This run uses the IHP SG13G2 PDK with a modified .lib file. The gates' delay, capacitance and power values were changed, so the results differ from those of the original IHP SG13G2. The other PDK files (.lef, .gds, wire RC) are unchanged.

### src/rtl/sim_mem_pkg.sv
// Shared types and helpers for the simulation memory arbiter.
// Holds the RAM base address, the grant encoding and the strobe-to-mask expansion.
package sim_mem_pkg;

    localparam logic [63:0] MEM_BASE = 64'h8000_0000;

    typedef enum logic [1:0] {
        GNT_NONE = 2'd0,
        GNT_I    = 2'd1,
        GNT_D    = 2'd2
    } grant_e;

    function automatic logic [63:0] strb2mask(input logic [7:0] strb);
        logic [63:0] mask;
        mask = '0;
        for (int b = 0; b < 8; b++) begin
            mask[8*b +: 8] = {8{strb[b]}};
        end
        return mask;
    endfunction

endpackage

### src/rtl/sim_mem_arbiter_if.sv
// Bundle of icache/dcache command-response channels plus the shared RAM port.
// slave = arbiter side, master = core + RAM model side.
interface sim_mem_arbiter_if #(
    parameter int IDX_W = 28
);
    logic             i_cmd_valid;
    logic             i_cmd_ready;
    logic [63:0]      i_cmd_addr;
    logic             i_rsp_valid;
    logic [31:0]      i_rsp_data;

    logic             d_cmd_valid;
    logic             d_cmd_ready;
    logic [63:0]      d_cmd_addr;
    logic             d_cmd_wen;
    logic [63:0]      d_cmd_wdata;
    logic [7:0]       d_cmd_wstrb;
    logic [2:0]       d_cmd_size;
    logic             d_rsp_valid;
    logic [63:0]      d_rsp_data;

    logic             ram_en;
    logic [IDX_W-1:0] ram_idx;
    logic [63:0]      ram_rdata;
    logic [63:0]      ram_wdata;
    logic [63:0]      ram_wmask;
    logic             ram_wen;

    logic             err_addr;

    modport slave (
        input  i_cmd_valid, i_cmd_addr,
        output i_cmd_ready, i_rsp_valid, i_rsp_data,
        input  d_cmd_valid, d_cmd_addr, d_cmd_wen, d_cmd_wdata, d_cmd_wstrb, d_cmd_size,
        output d_cmd_ready, d_rsp_valid, d_rsp_data,
        output ram_en, ram_idx, ram_wdata, ram_wmask, ram_wen,
        input  ram_rdata,
        output err_addr
    );

    modport master (
        output i_cmd_valid, i_cmd_addr,
        input  i_cmd_ready, i_rsp_valid, i_rsp_data,
        output d_cmd_valid, d_cmd_addr, d_cmd_wen, d_cmd_wdata, d_cmd_wstrb, d_cmd_size,
        input  d_cmd_ready, d_rsp_valid, d_rsp_data,
        input  ram_en, ram_idx, ram_wdata, ram_wmask, ram_wen,
        output ram_rdata,
        input  err_addr
    );

endinterface

### src/rtl/sim_mem_grant.sv
// Two-way icache/dcache arbiter: dcache wins ties until it has taken MAX_D_BURST
// consecutive grants while icache waits, then icache gets one slot.
module sim_mem_grant
    import sim_mem_pkg::*;
#(
    parameter int MAX_D_BURST = 4
) (
    input  logic   clock,
    input  logic   reset,
    input  logic   i_valid,
    input  logic   d_valid,
    output grant_e grant
);
    localparam int CW = $clog2(MAX_D_BURST + 1);
    localparam logic [CW-1:0] CNT_MAX = CW'(MAX_D_BURST);

    logic [CW-1:0] burst_cnt, burst_cnt_nxt;
    grant_e        last_grant, last_grant_nxt;

    always_ff @(posedge clock) begin
        if (reset) begin
            burst_cnt  <= '0;
            last_grant <= GNT_D;
        end else begin
            burst_cnt  <= burst_cnt_nxt;
            last_grant <= last_grant_nxt;
        end
    end

    always_comb begin
        grant          = GNT_NONE;
        burst_cnt_nxt  = burst_cnt;
        last_grant_nxt = last_grant;
        if (!reset) begin
            if (d_valid && !(i_valid && burst_cnt == CNT_MAX)) grant = GNT_D;
            else if (i_valid)                                   grant = GNT_I;
        end
        case (grant)
            GNT_I: begin
                burst_cnt_nxt  = '0;
                last_grant_nxt = GNT_I;
            end
            GNT_D: begin
                last_grant_nxt = GNT_D;
                // A D grant right after an I grant starts a fresh burst at 1.
                if (!i_valid)                 burst_cnt_nxt = '0;
                else if (last_grant == GNT_I) burst_cnt_nxt = CW'(1);
                else if (burst_cnt != CNT_MAX) burst_cnt_nxt = burst_cnt + CW'(1);
            end
            default: burst_cnt_nxt = '0;
        endcase
    end

endmodule

### src/rtl/sim_mem_arbiter.sv
// Shares one RAMHelper port between icache and dcache: grants one command per cycle,
// maps byte addresses to word indices and returns read data one cycle later.
module sim_mem_arbiter
    import sim_mem_pkg::*;
#(
    parameter int IDX_W       = 28,
    parameter int MAX_D_BURST = 4
) (
    input  logic              clock,
    input  logic              reset,
    sim_mem_arbiter_if.slave  bus
);
    grant_e      gnt;
    logic [63:0] sel_addr, offset, rd_word;
    logic        in_range, wr;

    sim_mem_grant #(.MAX_D_BURST(MAX_D_BURST)) u_grant (
        .clock   (clock),
        .reset   (reset),
        .i_valid (bus.i_cmd_valid),
        .d_valid (bus.d_cmd_valid),
        .grant   (gnt)
    );

    assign sel_addr = (gnt == GNT_I) ? bus.i_cmd_addr : bus.d_cmd_addr;
    assign in_range = sel_addr >= MEM_BASE;
    assign offset   = sel_addr - MEM_BASE;
    assign wr       = bus.ram_en && (gnt == GNT_D) && bus.d_cmd_wen;
    // Out-of-range reads still complete, but return zero instead of RAM contents.
    assign rd_word  = in_range ? bus.ram_rdata : '0;

    assign bus.i_cmd_ready = (gnt == GNT_I);
    assign bus.d_cmd_ready = (gnt == GNT_D);
    assign bus.ram_en      = (gnt != GNT_NONE) && in_range;
    assign bus.ram_idx     = bus.ram_en ? offset[IDX_W+2:3] : '0;
    assign bus.ram_wen     = wr;
    assign bus.ram_wdata   = wr ? bus.d_cmd_wdata : '0;
    assign bus.ram_wmask   = wr ? strb2mask(bus.d_cmd_wstrb) : '0;

    always_ff @(posedge clock) begin
        if (reset) begin
            bus.i_rsp_valid <= 1'b0;
            bus.i_rsp_data  <= '0;
            bus.d_rsp_valid <= 1'b0;
            bus.d_rsp_data  <= '0;
            bus.err_addr    <= 1'b0;
        end else begin
            bus.i_rsp_valid <= (gnt == GNT_I);
            bus.d_rsp_valid <= (gnt == GNT_D) && !bus.d_cmd_wen;
            if (gnt == GNT_I)
                bus.i_rsp_data <= bus.i_cmd_addr[2] ? rd_word[63:32] : rd_word[31:0];
            if (gnt == GNT_D && !bus.d_cmd_wen)
                bus.d_rsp_data <= rd_word;
            if (gnt != GNT_NONE && !in_range)
                bus.err_addr <= 1'b1;
        end
    end

endmodule

### src/flat_wrapper.sv
// flat-port wrapper written by rule: the top's interface ports become plain ports
module sim_mem_arbiter_flat import sim_mem_pkg::*;
#(
    parameter int IDX_W       = 28,
    parameter int MAX_D_BURST = 4
)
  (clock, reset, bus_i_cmd_valid, bus_i_cmd_addr, bus_i_cmd_ready, bus_i_rsp_valid, bus_i_rsp_data, bus_d_cmd_valid, bus_d_cmd_addr, bus_d_cmd_wen, bus_d_cmd_wdata, bus_d_cmd_wstrb, bus_d_cmd_size, bus_d_cmd_ready, bus_d_rsp_valid, bus_d_rsp_data, bus_ram_en, bus_ram_idx, bus_ram_wdata, bus_ram_wmask, bus_ram_wen, bus_ram_rdata, bus_err_addr);
  sim_mem_arbiter_if #(.IDX_W(IDX_W)) bus_i ();
  input  logic clock;
  input  logic reset;
  input wire logic [$bits(bus_i.i_cmd_valid)-1:0] bus_i_cmd_valid;
  input wire logic [$bits(bus_i.i_cmd_addr)-1:0] bus_i_cmd_addr;
  output wire logic [$bits(bus_i.i_cmd_ready)-1:0] bus_i_cmd_ready;
  output wire logic [$bits(bus_i.i_rsp_valid)-1:0] bus_i_rsp_valid;
  output wire logic [$bits(bus_i.i_rsp_data)-1:0] bus_i_rsp_data;
  input wire logic [$bits(bus_i.d_cmd_valid)-1:0] bus_d_cmd_valid;
  input wire logic [$bits(bus_i.d_cmd_addr)-1:0] bus_d_cmd_addr;
  input wire logic [$bits(bus_i.d_cmd_wen)-1:0] bus_d_cmd_wen;
  input wire logic [$bits(bus_i.d_cmd_wdata)-1:0] bus_d_cmd_wdata;
  input wire logic [$bits(bus_i.d_cmd_wstrb)-1:0] bus_d_cmd_wstrb;
  input wire logic [$bits(bus_i.d_cmd_size)-1:0] bus_d_cmd_size;
  output wire logic [$bits(bus_i.d_cmd_ready)-1:0] bus_d_cmd_ready;
  output wire logic [$bits(bus_i.d_rsp_valid)-1:0] bus_d_rsp_valid;
  output wire logic [$bits(bus_i.d_rsp_data)-1:0] bus_d_rsp_data;
  output wire logic [$bits(bus_i.ram_en)-1:0] bus_ram_en;
  output wire logic [$bits(bus_i.ram_idx)-1:0] bus_ram_idx;
  output wire logic [$bits(bus_i.ram_wdata)-1:0] bus_ram_wdata;
  output wire logic [$bits(bus_i.ram_wmask)-1:0] bus_ram_wmask;
  output wire logic [$bits(bus_i.ram_wen)-1:0] bus_ram_wen;
  input wire logic [$bits(bus_i.ram_rdata)-1:0] bus_ram_rdata;
  output wire logic [$bits(bus_i.err_addr)-1:0] bus_err_addr;
  assign bus_i.i_cmd_valid = bus_i_cmd_valid;
  assign bus_i.i_cmd_addr = bus_i_cmd_addr;
  assign bus_i_cmd_ready = bus_i.i_cmd_ready;
  assign bus_i_rsp_valid = bus_i.i_rsp_valid;
  assign bus_i_rsp_data = bus_i.i_rsp_data;
  assign bus_i.d_cmd_valid = bus_d_cmd_valid;
  assign bus_i.d_cmd_addr = bus_d_cmd_addr;
  assign bus_i.d_cmd_wen = bus_d_cmd_wen;
  assign bus_i.d_cmd_wdata = bus_d_cmd_wdata;
  assign bus_i.d_cmd_wstrb = bus_d_cmd_wstrb;
  assign bus_i.d_cmd_size = bus_d_cmd_size;
  assign bus_d_cmd_ready = bus_i.d_cmd_ready;
  assign bus_d_rsp_valid = bus_i.d_rsp_valid;
  assign bus_d_rsp_data = bus_i.d_rsp_data;
  assign bus_ram_en = bus_i.ram_en;
  assign bus_ram_idx = bus_i.ram_idx;
  assign bus_ram_wdata = bus_i.ram_wdata;
  assign bus_ram_wmask = bus_i.ram_wmask;
  assign bus_ram_wen = bus_i.ram_wen;
  assign bus_i.ram_rdata = bus_ram_rdata;
  assign bus_err_addr = bus_i.err_addr;
  sim_mem_arbiter #(.IDX_W(IDX_W), .MAX_D_BURST(MAX_D_BURST)) u_core (.clock(clock), .reset(reset), .bus(bus_i));
endmodule
### config.mk
export PLATFORM = ihp-sg13g2
export DESIGN_NAME = sim_mem_arbiter_flat
export DESIGN_NICKNAME = d
export VERILOG_FILES = /design/src/rtl/sim_mem_pkg.sv /design/src/rtl/sim_mem_arbiter_if.sv /design/src/rtl/sim_mem_grant.sv /design/src/rtl/sim_mem_arbiter.sv /design/src/flat_wrapper.sv
export SDC_FILE = /design/constraint.sdc
export NUM_CORES = 1
export LEC_CHECK = 0
export ABC_AREA = 1
export BUFFER_PORTS_ARGS = -buffer_cell sg13g2_buf_4
export CORE_MARGIN = 25
export CORE_UTILIZATION = 35
export CTS_CLUSTER_SIZE = 7
export DETAILED_ROUTE_END_ITERATION = 10
export HOLD_SLACK_MARGIN = 0.12
export LIB_FILES = /design/modified/sg13g2_stdcell_typ_1p20V_25C.lib
export MAX_ROUTING_LAYER = Metal4
export PLACE_DENSITY = 0.74
export SLEW_MARGIN = 40
export SYNTH_ARGS = -nofsm -noshare
export SYNTH_HDL_FRONTEND = slang
export SYNTH_SLANG_ARGS = --single-unit
### constraint.sdc
create_clock -name clock -period 1.5 [get_ports clock]
set_input_delay 0.075 -clock clock [delete_from_list [all_inputs] [get_ports clock]]
set_output_delay 0.075 -clock clock [all_outputs]
set_load 0.03 [all_outputs]
### ihp-sg13g2_excerpts/config.mk
# Some lines of ihp-sg13g2/config.mk
# The design's config.mk overrides what is set with ?=.
export DONT_USE_CELLS += \
sg13g2_lgcp_1 \
sg13g2_sighold \
sg13g2_slgcp_1 \
sg13g2_dfrbp_2
export CORE_MARGIN ?= 17.5
export PLACE_DENSITY ?= 0.65
export MIN_ROUTING_LAYER    ?= Metal2
export MAX_ROUTING_LAYER    ?= Metal5
### ihp-sg13g2_excerpts/tech.lef
# Some lines of ihp-sg13g2/lef/sg13g2_tech.lef
LAYER Metal1
  TYPE ROUTING ;
  DIRECTION HORIZONTAL ;
  PITCH 0.42 ;
  WIDTH 0.16 ;
END Metal1
LAYER Metal2
  TYPE ROUTING ;
  DIRECTION VERTICAL ;
  PITCH 0.48 ;
  WIDTH 0.20 ;
END Metal2
LAYER Metal3
  TYPE ROUTING ;
  DIRECTION HORIZONTAL ;
  PITCH 0.42 ;
  WIDTH 0.20 ;
END Metal3
LAYER Metal4
  TYPE ROUTING ;
  DIRECTION VERTICAL ;
  PITCH 0.48 ;
  WIDTH 0.20 ;
END Metal4
LAYER Metal5
  TYPE ROUTING ;
  DIRECTION HORIZONTAL ;
  PITCH 0.42 ;
  WIDTH 0.20 ;
END Metal5
# Some lines of ihp-sg13g2/lef/sg13g2_stdcell.lef
SITE CoreSite
  CLASS CORE ;
  SIZE 0.48 BY 3.78 ;
END CoreSite
### ihp-sg13g2_excerpts/setRC.tcl
# Some lines of ihp-sg13g2/setRC.tcl
# kohm/um and pF/um, for estimates until the routed wires are extracted.
set_layer_rc -layer Metal2 -resistance 2.53519E-03 -capacitance 1.69121E-04
set_layer_rc -layer Metal3 -resistance 1.54329E-03 -capacitance 1.82832E-04
set_layer_rc -layer Metal4 -resistance 6.31424E-04 -capacitance 1.66454E-04
set_layer_rc -layer Metal5 -resistance 6.84051E-04 -capacitance 8.57431E-05
set_wire_rc -signal -resistance 2.07259E-03 -capacitance 1.73072E-04
set_wire_rc -clock -resistance 2.48603E-03 -capacitance 1.44812E-04
### ihp-sg13g2_excerpts/modified/cells.lib
/* Modified .lib (not the original IHP SG13G2 values) */
/* Excerpt of the modified library that the flow read. Cells: for some kinds of gate, the type with
   the most total area after synthesis. Some cells of the worst setup path after layout are
   included. Some of that path's arcs have their delay table, with only the index points near the
   path's slews and loads. Where several tables fit an arc's edges, the slowest sets its delay;
   tables that set no delay on this path are left out. Further tables are examples, with their first
   few index points only. Everything else is left out. */
/* /design/modified/sg13g2_stdcell_typ_1p20V_25C.lib (modified) */
library (sg13g2_stdcell_typ_1p20V_25C) {
  delay_model : table_lookup;
  capacitive_load_unit (1,pf);
  leakage_power_unit : "1pW";
  time_unit : "1ns";
  voltage_unit : "1V";
  input_threshold_pct_fall : 50;
  input_threshold_pct_rise : 50;
  nom_voltage : 1.2;
  output_threshold_pct_fall : 50;
  output_threshold_pct_rise : 50;
  slew_lower_threshold_pct_fall : 20;
  slew_lower_threshold_pct_rise : 20;
  slew_upper_threshold_pct_fall : 80;
  slew_upper_threshold_pct_rise : 80;
  power_lut_template (POWER_7x7ds1) {
    variable_1 : input_transition_time;
    variable_2 : total_output_net_capacitance;
  }
  lu_table_template (TIMING_DELAY_7x7ds1) {
    variable_1 : input_net_transition;
    variable_2 : total_output_net_capacitance;
  }
  power_lut_template (passive_POWER_7x1ds1) {
    variable_1 : input_transition_time;
  }
  cell (sg13g2_a21oi_1) {
    area : 9.072;
    cell_leakage_power : 53.8042;
    pin (Y) {
      direction : "output";
      function : "!((A1*A2)+B1)";
      internal_power () {
        related_pin : "B1";
        rise_power (POWER_7x7ds1) {
          index_1 ("0.0186, 0.0966, 0.174");
          index_2 ("0.001, 0.0234, 0.039");
          values ( \
            "0.00187406, 0.00224798, 0.00221348", \
            "0.00182439, 0.00204001, 0.00208015", \
            "0.00195308, 0.00197604, 0.00202576" \
          );
        }
      }
    }
    pin (A1) {
      direction : "input";
      capacitance : 0.00334545;
    }
    pin (A2) {
      direction : "input";
      capacitance : 0.00338493;
    }
    pin (B1) {
      direction : "input";
      capacitance : 0.0031949;
    }
  }
  cell (sg13g2_a21oi_2) {
    area : 14.5152;
    pin (Y) {
      direction : "output";
      function : "!((A1*A2)+B1)";
      timing () {
        related_pin : "B1";
        timing_sense : negative_unate;
        timing_type : combinational;
        when : "(A1 * !A2)";
        cell_rise (TIMING_DELAY_7x7ds1) {
          index_1 ("0.0186, 0.0966, 0.174");
          index_2 ("0.001, 0.0468, 0.078");
          values ( \
            "0.0241195, 0.106319, 0.160639", \
            "0.0396326, 0.12746, 0.181921", \
            "0.0487013, 0.147801, 0.202894" \
          );
        }
      }
    }
    pin (A1) {
      direction : "input";
      capacitance : 0.00645247;
    }
    pin (A2) {
      direction : "input";
      capacitance : 0.00674911;
    }
    pin (B1) {
      direction : "input";
      capacitance : 0.00626052;
    }
  }
  cell (sg13g2_and2_1) {
    area : 9.072;
    cell_leakage_power : 81.1899;
    pin (X) {
      direction : "output";
      function : "(A*B)";
    }
    pin (A) {
      direction : "input";
      capacitance : 0.00300022;
    }
    pin (B) {
      direction : "input";
      capacitance : 0.00299262;
    }
  }
  cell (sg13g2_and3_2) {
    area : 12.7008;
    pin (X) {
      direction : "output";
      function : "(A*B*C)";
      timing () {
        related_pin : "A";
        timing_sense : positive_unate;
        timing_type : combinational;
        cell_rise (TIMING_DELAY_7x7ds1) {
          index_1 ("0.0186, 0.0966");
          index_2 ("0.0468, 0.078");
          values ( \
            "0.146466, 0.179881", \
            "0.172231, 0.205403" \
          );
        }
      }
    }
    pin (A) {
      direction : "input";
      capacitance : 0.00301426;
    }
    pin (B) {
      direction : "input";
      capacitance : 0.00297827;
    }
    pin (C) {
      direction : "input";
      capacitance : 0.00298285;
    }
  }
  cell (sg13g2_buf_1) {
    area : 7.2576;
    cell_leakage_power : 46.3331;
    pin (X) {
      direction : "output";
      function : "A";
    }
    pin (A) {
      direction : "input";
      capacitance : 0.00230866;
    }
  }
  cell (sg13g2_buf_8) {
    area : 23.5872;
    pin (X) {
      direction : "output";
      function : "A";
      timing () {
        related_pin : "A";
        timing_sense : positive_unate;
        timing_type : combinational;
        cell_rise (TIMING_DELAY_7x7ds1) {
          index_1 ("0.0966, 0.174");
          index_2 ("0.001, 0.1872");
          values ( \
            "0.105857, 0.189495", \
            "0.133652, 0.219509" \
          );
        }
      }
    }
    pin (A) {
      direction : "input";
      capacitance : 0.0087371;
    }
  }
  cell (sg13g2_dfrbpq_1) {
    area : 48.9888;
    cell_leakage_power : 301.204;
    pin (Q) {
      direction : "output";
      function : "IQ";
    }
    pin (CLK) {
      direction : "input";
      capacitance : 0.00312974;
      internal_power () {
        rise_power (passive_POWER_7x1ds1) {
          index_1 ("0.0186, 0.0966");
          values ( \
            "0.00850604, 0.00820859" \
          );
        }
      }
    }
    pin (D) {
      direction : "input";
      capacitance : 0.00160417;
    }
    pin (RESET_B) {
      direction : "input";
      capacitance : 0.00574793;
    }
    ff (IQ,IQN) {
      clear : "RESET_B'";
      clocked_on : "CLK";
      next_state : "D";
    }
  }
  cell (sg13g2_dfrbpq_2) {
    area : 50.8032;
    pin (Q) {
      direction : "output";
      function : "IQ";
      timing () {
        related_pin : "CLK";
        timing_sense : non_unate;
        timing_type : rising_edge;
        cell_fall (TIMING_DELAY_7x7ds1) {
          index_1 ("0.0186, 0.0966");
          index_2 ("0.001, 0.0468");
          values ( \
            "0.118425, 0.16271", \
            "0.145105, 0.189339" \
          );
        }
      }
    }
    pin (CLK) {
      direction : "input";
      capacitance : 0.00314034;
    }
    pin (D) {
      direction : "input";
      capacitance : 0.00160831;
    }
    pin (RESET_B) {
      direction : "input";
      capacitance : 0.00579771;
    }
    ff (IQ,IQN) {
      clear : "RESET_B'";
      clocked_on : "CLK";
      next_state : "D";
    }
  }
  cell (sg13g2_inv_1) {
    area : 5.4432;
    cell_leakage_power : 56.0728;
    pin (Y) {
      direction : "output";
      function : "!(A)";
    }
    pin (A) {
      direction : "input";
      capacitance : 0.00358431;
    }
  }
  cell (sg13g2_inv_2) {
    area : 7.2576;
    pin (Y) {
      direction : "output";
      function : "!(A)";
      timing () {
        related_pin : "A";
        timing_sense : negative_unate;
        timing_type : combinational;
        cell_rise (TIMING_DELAY_7x7ds1) {
          index_1 ("0.0186, 0.0966, 0.174");
          index_2 ("0.001, 0.0468");
          values ( \
            "0.0107291, 0.0505813", \
            "0.0201981, 0.0760296", \
            "0.0247959, 0.096063" \
          );
        }
      }
    }
    pin (A) {
      direction : "input";
      capacitance : 0.0070936;
    }
  }
  cell (sg13g2_nand2_1) {
    area : 7.2576;
    cell_leakage_power : 45.4975;
    pin (Y) {
      direction : "output";
      function : "!(A*B)";
      timing () {
        related_pin : "A";
        timing_sense : negative_unate;
        timing_type : combinational;
        cell_rise (TIMING_DELAY_7x7ds1) {
          index_1 ("0.0186, 0.0966");
          index_2 ("0.001, 0.0234");
          values ( \
            "0.0236267, 0.0903347", \
            "0.0454538, 0.134694" \
          );
        }
      }
    }
    pin (A) {
      direction : "input";
      capacitance : 0.00409802;
    }
    pin (B) {
      direction : "input";
      capacitance : 0.00422893;
    }
  }
  cell (sg13g2_nor2b_1) {
    area : 9.072;
    cell_leakage_power : 110.719;
    pin (Y) {
      direction : "output";
      function : "!(A+!B_N)";
      internal_power () {
        related_pin : "B_N";
        rise_power (POWER_7x7ds1) {
          index_1 ("0.0186, 0.0966, 0.174");
          index_2 ("0.001, 0.0234, 0.039");
          values ( \
            "0.00357999, 0.00371722, 0.00370742", \
            "0.00349824, 0.0036739, 0.00375077", \
            "0.00347088, 0.00363222, 0.00363782" \
          );
        }
      }
    }
    pin (A) {
      direction : "input";
      capacitance : 0.00342047;
    }
    pin (B_N) {
      direction : "input";
      capacitance : 0.00265114;
    }
  }
  cell (sg13g2_nor3_2) {
    area : 16.3296;
    pin (Y) {
      direction : "output";
      function : "!(A+B+C)";
      timing () {
        related_pin : "C";
        timing_sense : negative_unate;
        timing_type : combinational;
        cell_rise (TIMING_DELAY_7x7ds1) {
          index_1 ("0.0186, 0.0966, 0.174");
          index_2 ("0.001, 0.0468");
          values ( \
            "0.043057, 0.235779", \
            "0.0646605, 0.26304", \
            "0.0779257, 0.291507" \
          );
        }
      }
    }
    pin (A) {
      direction : "input";
      capacitance : 0.00673884;
    }
    pin (B) {
      direction : "input";
      capacitance : 0.00672961;
    }
    pin (C) {
      direction : "input";
      capacitance : 0.00651906;
    }
  }
  cell (sg13g2_o21ai_1) {
    area : 9.072;
    cell_leakage_power : 75.984;
    pin (Y) {
      direction : "output";
      function : "!((A1+A2)*B1)";
      timing () {
        related_pin : "A1";
        timing_sense : negative_unate;
        timing_type : combinational;
        cell_rise (TIMING_DELAY_7x7ds1) {
          index_1 ("0.0186, 0.0966");
          index_2 ("0.001, 0.0234, 0.039");
          values ( \
            "0.0715204, 0.239281, 0.354153", \
            "0.102023, 0.273954, 0.389129" \
          );
        }
      }
    }
    pin (A1) {
      direction : "input";
      capacitance : 0.00350641;
    }
    pin (A2) {
      direction : "input";
      capacitance : 0.00347422;
    }
    pin (B1) {
      direction : "input";
      capacitance : 0.00333802;
    }
  }
  cell (sg13g2_tiehi) {
    area : 7.2576;
    cell_leakage_power : 34.8397;
    pin (L_HI) {
      direction : "output";
      function : "1";
    }
  }
  cell (sg13g2_xnor2_1) {
    area : 14.5152;
    cell_leakage_power : 165.552;
    pin (Y) {
      direction : "output";
      function : "!(A^B)";
      timing () {
        related_pin : "A";
        timing_sense : non_unate;
        timing_type : combinational;
        cell_rise (TIMING_DELAY_7x7ds1) {
          index_1 ("0.0186, 0.0966");
          index_2 ("0.001, 0.0234, 0.039");
          values ( \
            "0.0495005, 0.169638, 0.251476", \
            "0.0745634, 0.198911, 0.28108" \
          );
        }
      }
    }
    pin (A) {
      direction : "input";
      capacitance : 0.0059591;
    }
    pin (B) {
      direction : "input";
      capacitance : 0.00539361;
    }
  }
}
(results with the modified .lib)
The excerpt's cells in the synthesized netlist
{"lib_cell": "dfrbpq_1", "n": 104, "area_um2": 5094.8}
{"lib_cell": "a21oi_1", "n": 160, "area_um2": 1451.5}
{"lib_cell": "nor2b_1", "n": 93, "area_um2": 843.7}
{"lib_cell": "nand2_1", "n": 109, "area_um2": 791.1}
{"lib_cell": "and2_1", "n": 74, "area_um2": 671.3}
{"lib_cell": "inv_1", "n": 114, "area_um2": 620.5}
{"lib_cell": "buf_1", "n": 82, "area_um2": 595.1}
{"lib_cell": "o21ai_1", "n": 64, "area_um2": 580.6}
{"lib_cell": "buf_8", "n": 15, "area_um2": 353.8}
{"lib_cell": "a21oi_2", "n": 2, "area_um2": 29.0}
{"lib_cell": "nor3_2", "n": 1, "area_um2": 16.3}
{"lib_cell": "xnor2_1", "n": 1, "area_um2": 14.5}
{"lib_cell": "and3_2", "n": 1, "area_um2": 12.7}
{"lib_cell": "inv_2", "n": 1, "area_um2": 7.3}
{"lib_cell": "tiehi", "n": 1, "area_um2": 7.3}
{"lib_cell": "other types (7)", "n": 142, "area_um2": 1184.8}
{"lib_cell": "total", "n": 964, "area_um2": 12274.4}

Worst setup path after layout, arc by arc
Extracted parasitics: loads include the wires, and delays are computed at the effective capacitance, not at the whole load.
{"block": "layout_launch", "path_type": "register -> output", "launch_clk_at_ns": 0.3428}
{"lib_cell": "dfrbpq_2", "pins": "CLK to Q", "edges": "rise to fall", "wire_delay_in_ns": 0.0000, "in_slew_ns": 0.0357, "fanout": 3, "output_load_pF": 0.0146, "cell_delay_ns": 0.1374, "out_arrival_ns": 0.4802}
{"lib_cell": "nor2_2", "pins": "A to Y", "edges": "fall to rise", "wire_delay_in_ns": 0.0001, "in_slew_ns": 0.0252, "fanout": 2, "output_load_pF": 0.0086, "cell_delay_ns": 0.0597, "out_arrival_ns": 0.5399}
{"lib_cell": "and2_2", "pins": "A to X", "edges": "rise to rise", "wire_delay_in_ns": 0.0001, "in_slew_ns": 0.0495, "fanout": 2, "output_load_pF": 0.0116, "cell_delay_ns": 0.0836, "out_arrival_ns": 0.6236}
{"lib_cell": "a21oi_2", "pins": "A1 to Y", "edges": "rise to fall", "wire_delay_in_ns": 0.0001, "in_slew_ns": 0.0303, "fanout": 2, "output_load_pF": 0.0126, "cell_delay_ns": 0.0392, "out_arrival_ns": 0.6629}
{"lib_cell": "nor3_2", "pins": "C to Y", "edges": "fall to rise", "wire_delay_in_ns": 0.0001, "in_slew_ns": 0.0332, "fanout": 3, "output_load_pF": 0.0129, "cell_delay_ns": 0.0975, "out_arrival_ns": 0.7605}
{"lib_cell": "inv_1", "pins": "A to Y", "edges": "rise to fall", "wire_delay_in_ns": 0.0002, "in_slew_ns": 0.1055, "fanout": 2, "output_load_pF": 0.0121, "cell_delay_ns": 0.0484, "out_arrival_ns": 0.8091}
{"lib_cell": "a21oi_2", "pins": "B1 to Y", "edges": "fall to rise", "wire_delay_in_ns": 0.0001, "in_slew_ns": 0.0355, "fanout": 2, "output_load_pF": 0.0118, "cell_delay_ns": 0.0472, "out_arrival_ns": 0.8564}
{"lib_cell": "nor2_2", "pins": "B to Y", "edges": "rise to fall", "wire_delay_in_ns": 0.0001, "in_slew_ns": 0.0445, "fanout": 2, "output_load_pF": 0.0130, "cell_delay_ns": 0.0414, "out_arrival_ns": 0.8978}
{"lib_cell": "inv_2", "pins": "A to Y", "edges": "fall to rise", "wire_delay_in_ns": 0.0001, "in_slew_ns": 0.0319, "fanout": 2, "output_load_pF": 0.0106, "cell_delay_ns": 0.0212, "out_arrival_ns": 0.9192}
{"lib_cell": "and3_2", "pins": "A to X", "edges": "rise to rise", "wire_delay_in_ns": 0.0002, "in_slew_ns": 0.0182, "fanout": 8, "output_load_pF": 0.0698, "cell_delay_ns": 0.1700, "out_arrival_ns": 1.0893}
{"lib_cell": "buf_8", "pins": "A to X", "edges": "rise to rise", "wire_delay_in_ns": 0.0017, "in_slew_ns": 0.1159, "fanout": 8, "output_load_pF": 0.0436, "cell_delay_ns": 0.1318, "out_arrival_ns": 1.2229}
{"lib_cell": "and2_2", "pins": "A to X", "edges": "rise to rise", "wire_delay_in_ns": 0.0004, "in_slew_ns": 0.0426, "fanout": 8, "output_load_pF": 0.0866, "cell_delay_ns": 0.1639, "out_arrival_ns": 1.3872}
{"lib_cell": "buf_4", "pins": "A to X", "edges": "rise to rise", "wire_delay_in_ns": 0.0031, "in_slew_ns": 0.1348, "fanout": 1, "output_load_pF": 0.0440, "cell_delay_ns": 0.1839, "out_arrival_ns": 1.5742}
{"block": "layout_capture", "arrival_ns": 1.5756, "required_ns": 1.4250, "path_slack_ns": -0.1506}

(results with the modified .lib)
==> reports/results.env <==
SYNTH_TOP_AREA_CELL='sg13g2_dfrbpq_1'
GRT_UTIL_METAL4_PCT=0.844
STDCELL_COUNT=1696
HORIZ_DIE_DIM_UM=237
INTPOWER_W=0.00530
CRIT_FAMILY='simple AND/OR/NAND/NOR gates'
HOLDWS_PS=155
DRT-INITIAL-DRC-COUNT=644
SETUP_WS_PS=-151
H_TREE_LEVELS=4
POWER_FRAC_CLOCK_PCT=32.7
CRITPATHLAUNCHTYPE='flop'
CRITICAL_PATH_CLASS='reg -> out'
SYNTH_WARNINGS=1
FILL_CELLS=1596
METAL2WIRELENGTH_MM=31.4
YOSYSMOSTFREQUENTCELL='sg13g2_a21oi_1'
PLACEMENT.CELL_AREA_UM2=20400
FRACTION_OF_THE_MAPPED_NETLIST_AREA_IN_COMPOUND_GATES_PCT=16.8
ROUTING_USAGE_ON_METAL2_PCT=33.9
MAX-CAP-VIOLATIONS=0
CRITICAL-PATH-SLOWEST-CELL='sg13g2_buf_4'
CORE_UM2=34600
ROUTED_WL_MM=61.0
SYNTH_XOR_AREA_SHARE_PCT=0.118
WORST-ENDPOINT-ARRIVAL_PS=1580
FANOUT_VIOLATIONS=1
SETUP_VIOLATIONS=152
PER_CELL_VIA_COUNT_IN_THE_ROUTED_DESIGN=5.33
POWER_SWITCHING_SHARE_PCT=25.8
WORST_HOLD_PATH_TYPE='in -> reg'
YS_SEQ_AREA_SHARE_PCT=41.5
FLOP_TO_FLOP_SETUP_SLACK_PS=110
TRITONCTS='built'
MAXIMUM_NUMBER_OF_PINS_ON_ONE_NET_BEFORE_GLOBAL_ROUTE_REPAIR=17
GRT-OVFL-TOTAL=0
RSZ_0062_RAISED_AFTER_GLOBAL_ROUTING='yes'
YS_FF_LATCH=104
LEADING_REGISTER_CELL_TYPE_OUT_OF_SYNTHESIS='sg13g2_dfrbpq_1'
SYNTH_COMB_AREA_LEADER='simple AND/OR/NAND/NOR gates'
GRT_FIRST_PASS_WIRELENGTH_MM=80.1
VIA_COUNT_OF_THE_FIRST_GLOBAL_ROUTING_PASS=8829
MIN_PERIOD_PS=1650
FLOORPLAN.DIE.HEIGHT_UM=237
CRITICAL_PATH_BUF_INV_COUNT=4
TOTALPOWERFINAL_W=0.00714
LAYOUT-AREA-OVERHEAD-VS-SYNTH_PCT=95.8
PLACE_CONGESTION=0.962
DR.PASS1.ITERS=4
CLKSLEWWORSTSETUPHOLDPATHS_PS=40
GROUTE.LAYER.METAL3.USAGE_PCT=20.2
WORST_CLOCK_SKEW_PS=2.18
NETSWITCHINGPOWER_W=0.00184
NETLIST_TOP_CELLS_AREA='sg13g2_dfrbpq_1 (42%), sg13g2_a21oi_1 (12%), sg13g2_nor2b_1 (6.9%)'
CP_CELL_SEQUENCE='nor2_2 > and2_2 > a21oi_2 > nor3_2 > inv_1 > a21oi_2 > nor2_2 > inv_2 > and3_2 > buf_8 > and2_2 > buf_4'
SLEW_HEADROOM_PCT=90.8
VDD_IR_DROP_MAX_mV=9.70
POST-ROUTE-CELL-AREA_UM2=24000
POST_SYNTH_INSTANCE_AREA_UM2=12300
FIN_CRIT_SH_PCT=110
DETAILROUTE.WIRELENGTH.METAL3_MM=26.0
POWER.SEQUENTIAL.FRACTION_PCT=42.7
WORSTSKEWPAIRLATENCY_PS=340
TAPS=0
ANTENNA_LEFT=0
GLOBAL_ROUTE.PEAK_USAGE_LAYER='Metal2'
FRACTION_OF_LAYOUT_CELLS_WITH_A_SIZE_SUFFIX_ABOVE_1_PCT=38.0
CTS_BUFFER_DEPTH=2
CTSROOTBUFFERMASTER='sg13g2_buf_8'
INITIAL_ANTENNA_VIOLATION_COUNT=0
FIN_NETS=1962
SYNTH.MUX.AREA_FRACTION_PCT=0
END_KIND='primary output'
DPL_WORST_SLACK_PS=-9.78
CRITPATHREQUIREDTIME_PS=1420
DRT-WIRELENGTH-PER-CELL_UM=36.0
CTS_MADE_BUFFERS=17
DESIGN.PORTCOUNT=531
FLOORPLAN.ROWS=49
SYNTH_COMMON_CELLS='sg13g2_a21oi_1 (160), sg13g2_inv_1 (114), sg13g2_nand2_1 (109)'
NUMPLACEDINSTANCES=1583
SYNTH_TOP_AREA_SHARE_PCT=41.5
CELLLEAKAGEPOWER_nW=519
GRT.TOTAL_USAGE_PCT=18.5
DRC_ERRORS=0
N_ANTENNA_CELL=0
POST_SYNTH_AND_OR_NAND_NOR_AREA_FRACTION_PCT=26.8
VIAS=9044
MAX_FREQ_MHz=606
FLOORPLAN.INITIALDENSITY_PCT=35.5
PORT-BUFFER-COUNT=522
CP_MAX_FO=8
CRIT_PATH_MAX_INCR_DELAY_PS=180
FINAL-HOLD-VIOLATION-COUNT=0
FP.DIEAREA_UM2=56300
MAX_SLEW.WORST_PIN.SLEW_PS=231
FAILED_CHECKS='max-fanout violations, negative setup slack'
POWER_DENSITY_nW_PER_UM2=297
POST_SYN_INSTANCES=964
CTS_NUM_SINKS=104
COMB_POWER_SHARE_PCT=24.6
SYN_AREA_PER_CELL_UM2=12.7
RESULT_OF_THE_RUN='finished with violations'
SYNTH_CELL_TYPES=22
DP_HPWL_MM=48.4
TIMING.FINAL.MAX_SLEW_VIOLATIONS=0
ROUTE.METAL4.WL_MM=3.60
## path summary, 6_finish.rpt
path | from | end | cells past startpoint
max | u_core.u_grant.burst_cnt[0] | bus_ram_wmask[38] | 12
min | reset | u_core.bus.d_rsp_data[33] | 5
max reg2reg | u_core.u_grant.burst_cnt[0] | u_core.bus.i_rsp_data[20] | 16
min reg2reg | u_core.u_grant.last_grant[0] | u_core.u_grant.last_grant[0] | 2
## sequential cells by signal (all words and copies together) (netlist names)
signal and count:
u_core.bus.d_rsp_valid 1, u_core.bus.i_rsp_data 32, u_core.u_grant.burst_cnt 3, u_core.u_grant.last_grant 2, u_core.bus.i_rsp_valid 1, u_core.bus.err_addr 1, u_core.bus.d_rsp_data 64
## cells by family after synthesis
logic type             Yosys count
AO/OA/AOI/OAI                  226
flip-flops                     104
XOR/XNOR                         1
AND/OR/NAND/NOR                395
other                            1
buffers and inverters          237
## area by class of cell
cell class | count | area [um2] | area share (%)
Clock buffer | 17 | 749 | 3.12
Clock inverter | 8 | 43.5 | 0.181
Inverter | 115 | 630 | 2.62
Multi-Input combinational cell | 622 | 5490 | 22.8
Sequential cell | 104 | 5100 | 21.2
Tie cell | 104 | 755 | 3.14
Timing Repair Buffer | 726 | 11300 | 46.9
## layer usage
layer,vias to the layer above,share of wire [%]
Metal5,-,0
Metal4,0,5.9
Metal3,370,43
Metal2,4262,51
Metal1,4412,-
## worst register-to-register path: cells and delay by family, from the launching register on
| family | cells | stage delay (ps) |
|---|---|---|
| buf+inv | 7 | 650 |
| flops | 1 | 140 |
| simple gates | 5 | 350 |
| compound gates | 4 | 180 |
## stage by stage
step / util, % / TNS (ps)
after CTS: 67.9 / -13930
after global routing: 69.5 / -29680
after detailed placement: 58.9 / -9.78
after global placement: 58.9 / 0
final: 69.5 / -12670
after floorplan: - / 0
## power groups by stage
stage               Combinational (W)  Clock, W  Sequential [W]
detailed placement            0.00144         0         0.00308
finish                        0.00175   0.00233         0.00305
CTS                           0.00166   0.00238         0.00305
global route                  0.00186   0.00249         0.00306
global placement              0.00142         0         0.00308
floorplan                    0.000552         0         0.00317
## cell usage in the layout (no fill, tap or decap)
cell | Yosys | routed
sg13g2_buf_4 | 0 | 421
sg13g2_a21oi_1 | 160 | 159
sg13g2_buf_8 | 15 | 125
sg13g2_inv_1 | 114 | 121
sg13g2_nand2_1 | 109 | 108
sg13g2_tiehi | 1 | 104
sg13g2_dfrbpq_1 | 104 | 103
sg13g2_nor2b_1 | 93 | 93
sg13g2_buf_1 | 82 | 81
sg13g2_dlygate4sd3_1 | 0 | 73
sg13g2_o21ai_1 | 64 | 64
sg13g2_nor2_1 | 68 | 52
sg13g2_and2_1 | 74 | 46
sg13g2_nand3_1 | 33 | 33
sg13g2_and2_2 | 0 | 28
sg13g2_buf_16 | 0 | 22
sg13g2_buf_2 | 25 | 21
sg13g2_nor2_2 | 3 | 19
sg13g2_nor3_1 | 7 | 7
sg13g2_and3_1 | 4 | 4
sg13g2_a21oi_2 | 2 | 3
sg13g2_nand2b_1 | 2 | 2
sg13g2_inv_2 | 1 | 2
sg13g2_nand2_2 | 0 | 1
sg13g2_nor3_2 | 1 | 1
sg13g2_and3_2 | 1 | 1
sg13g2_xnor2_1 | 1 | 1
sg13g2_dfrbpq_2 | 0 | 1
## repair_timing
action / CTS / global route
hold buffers: 73 / 0
gates resized for setup: 145 / 80
setup buffers: 11 / 5
endpoints found under the setup margin: 159 / 172
endpoints found under the hold margin: 103 / 0
pin swaps: 7 / 11
Note: power is estimated with default switching activity, not from simulation.
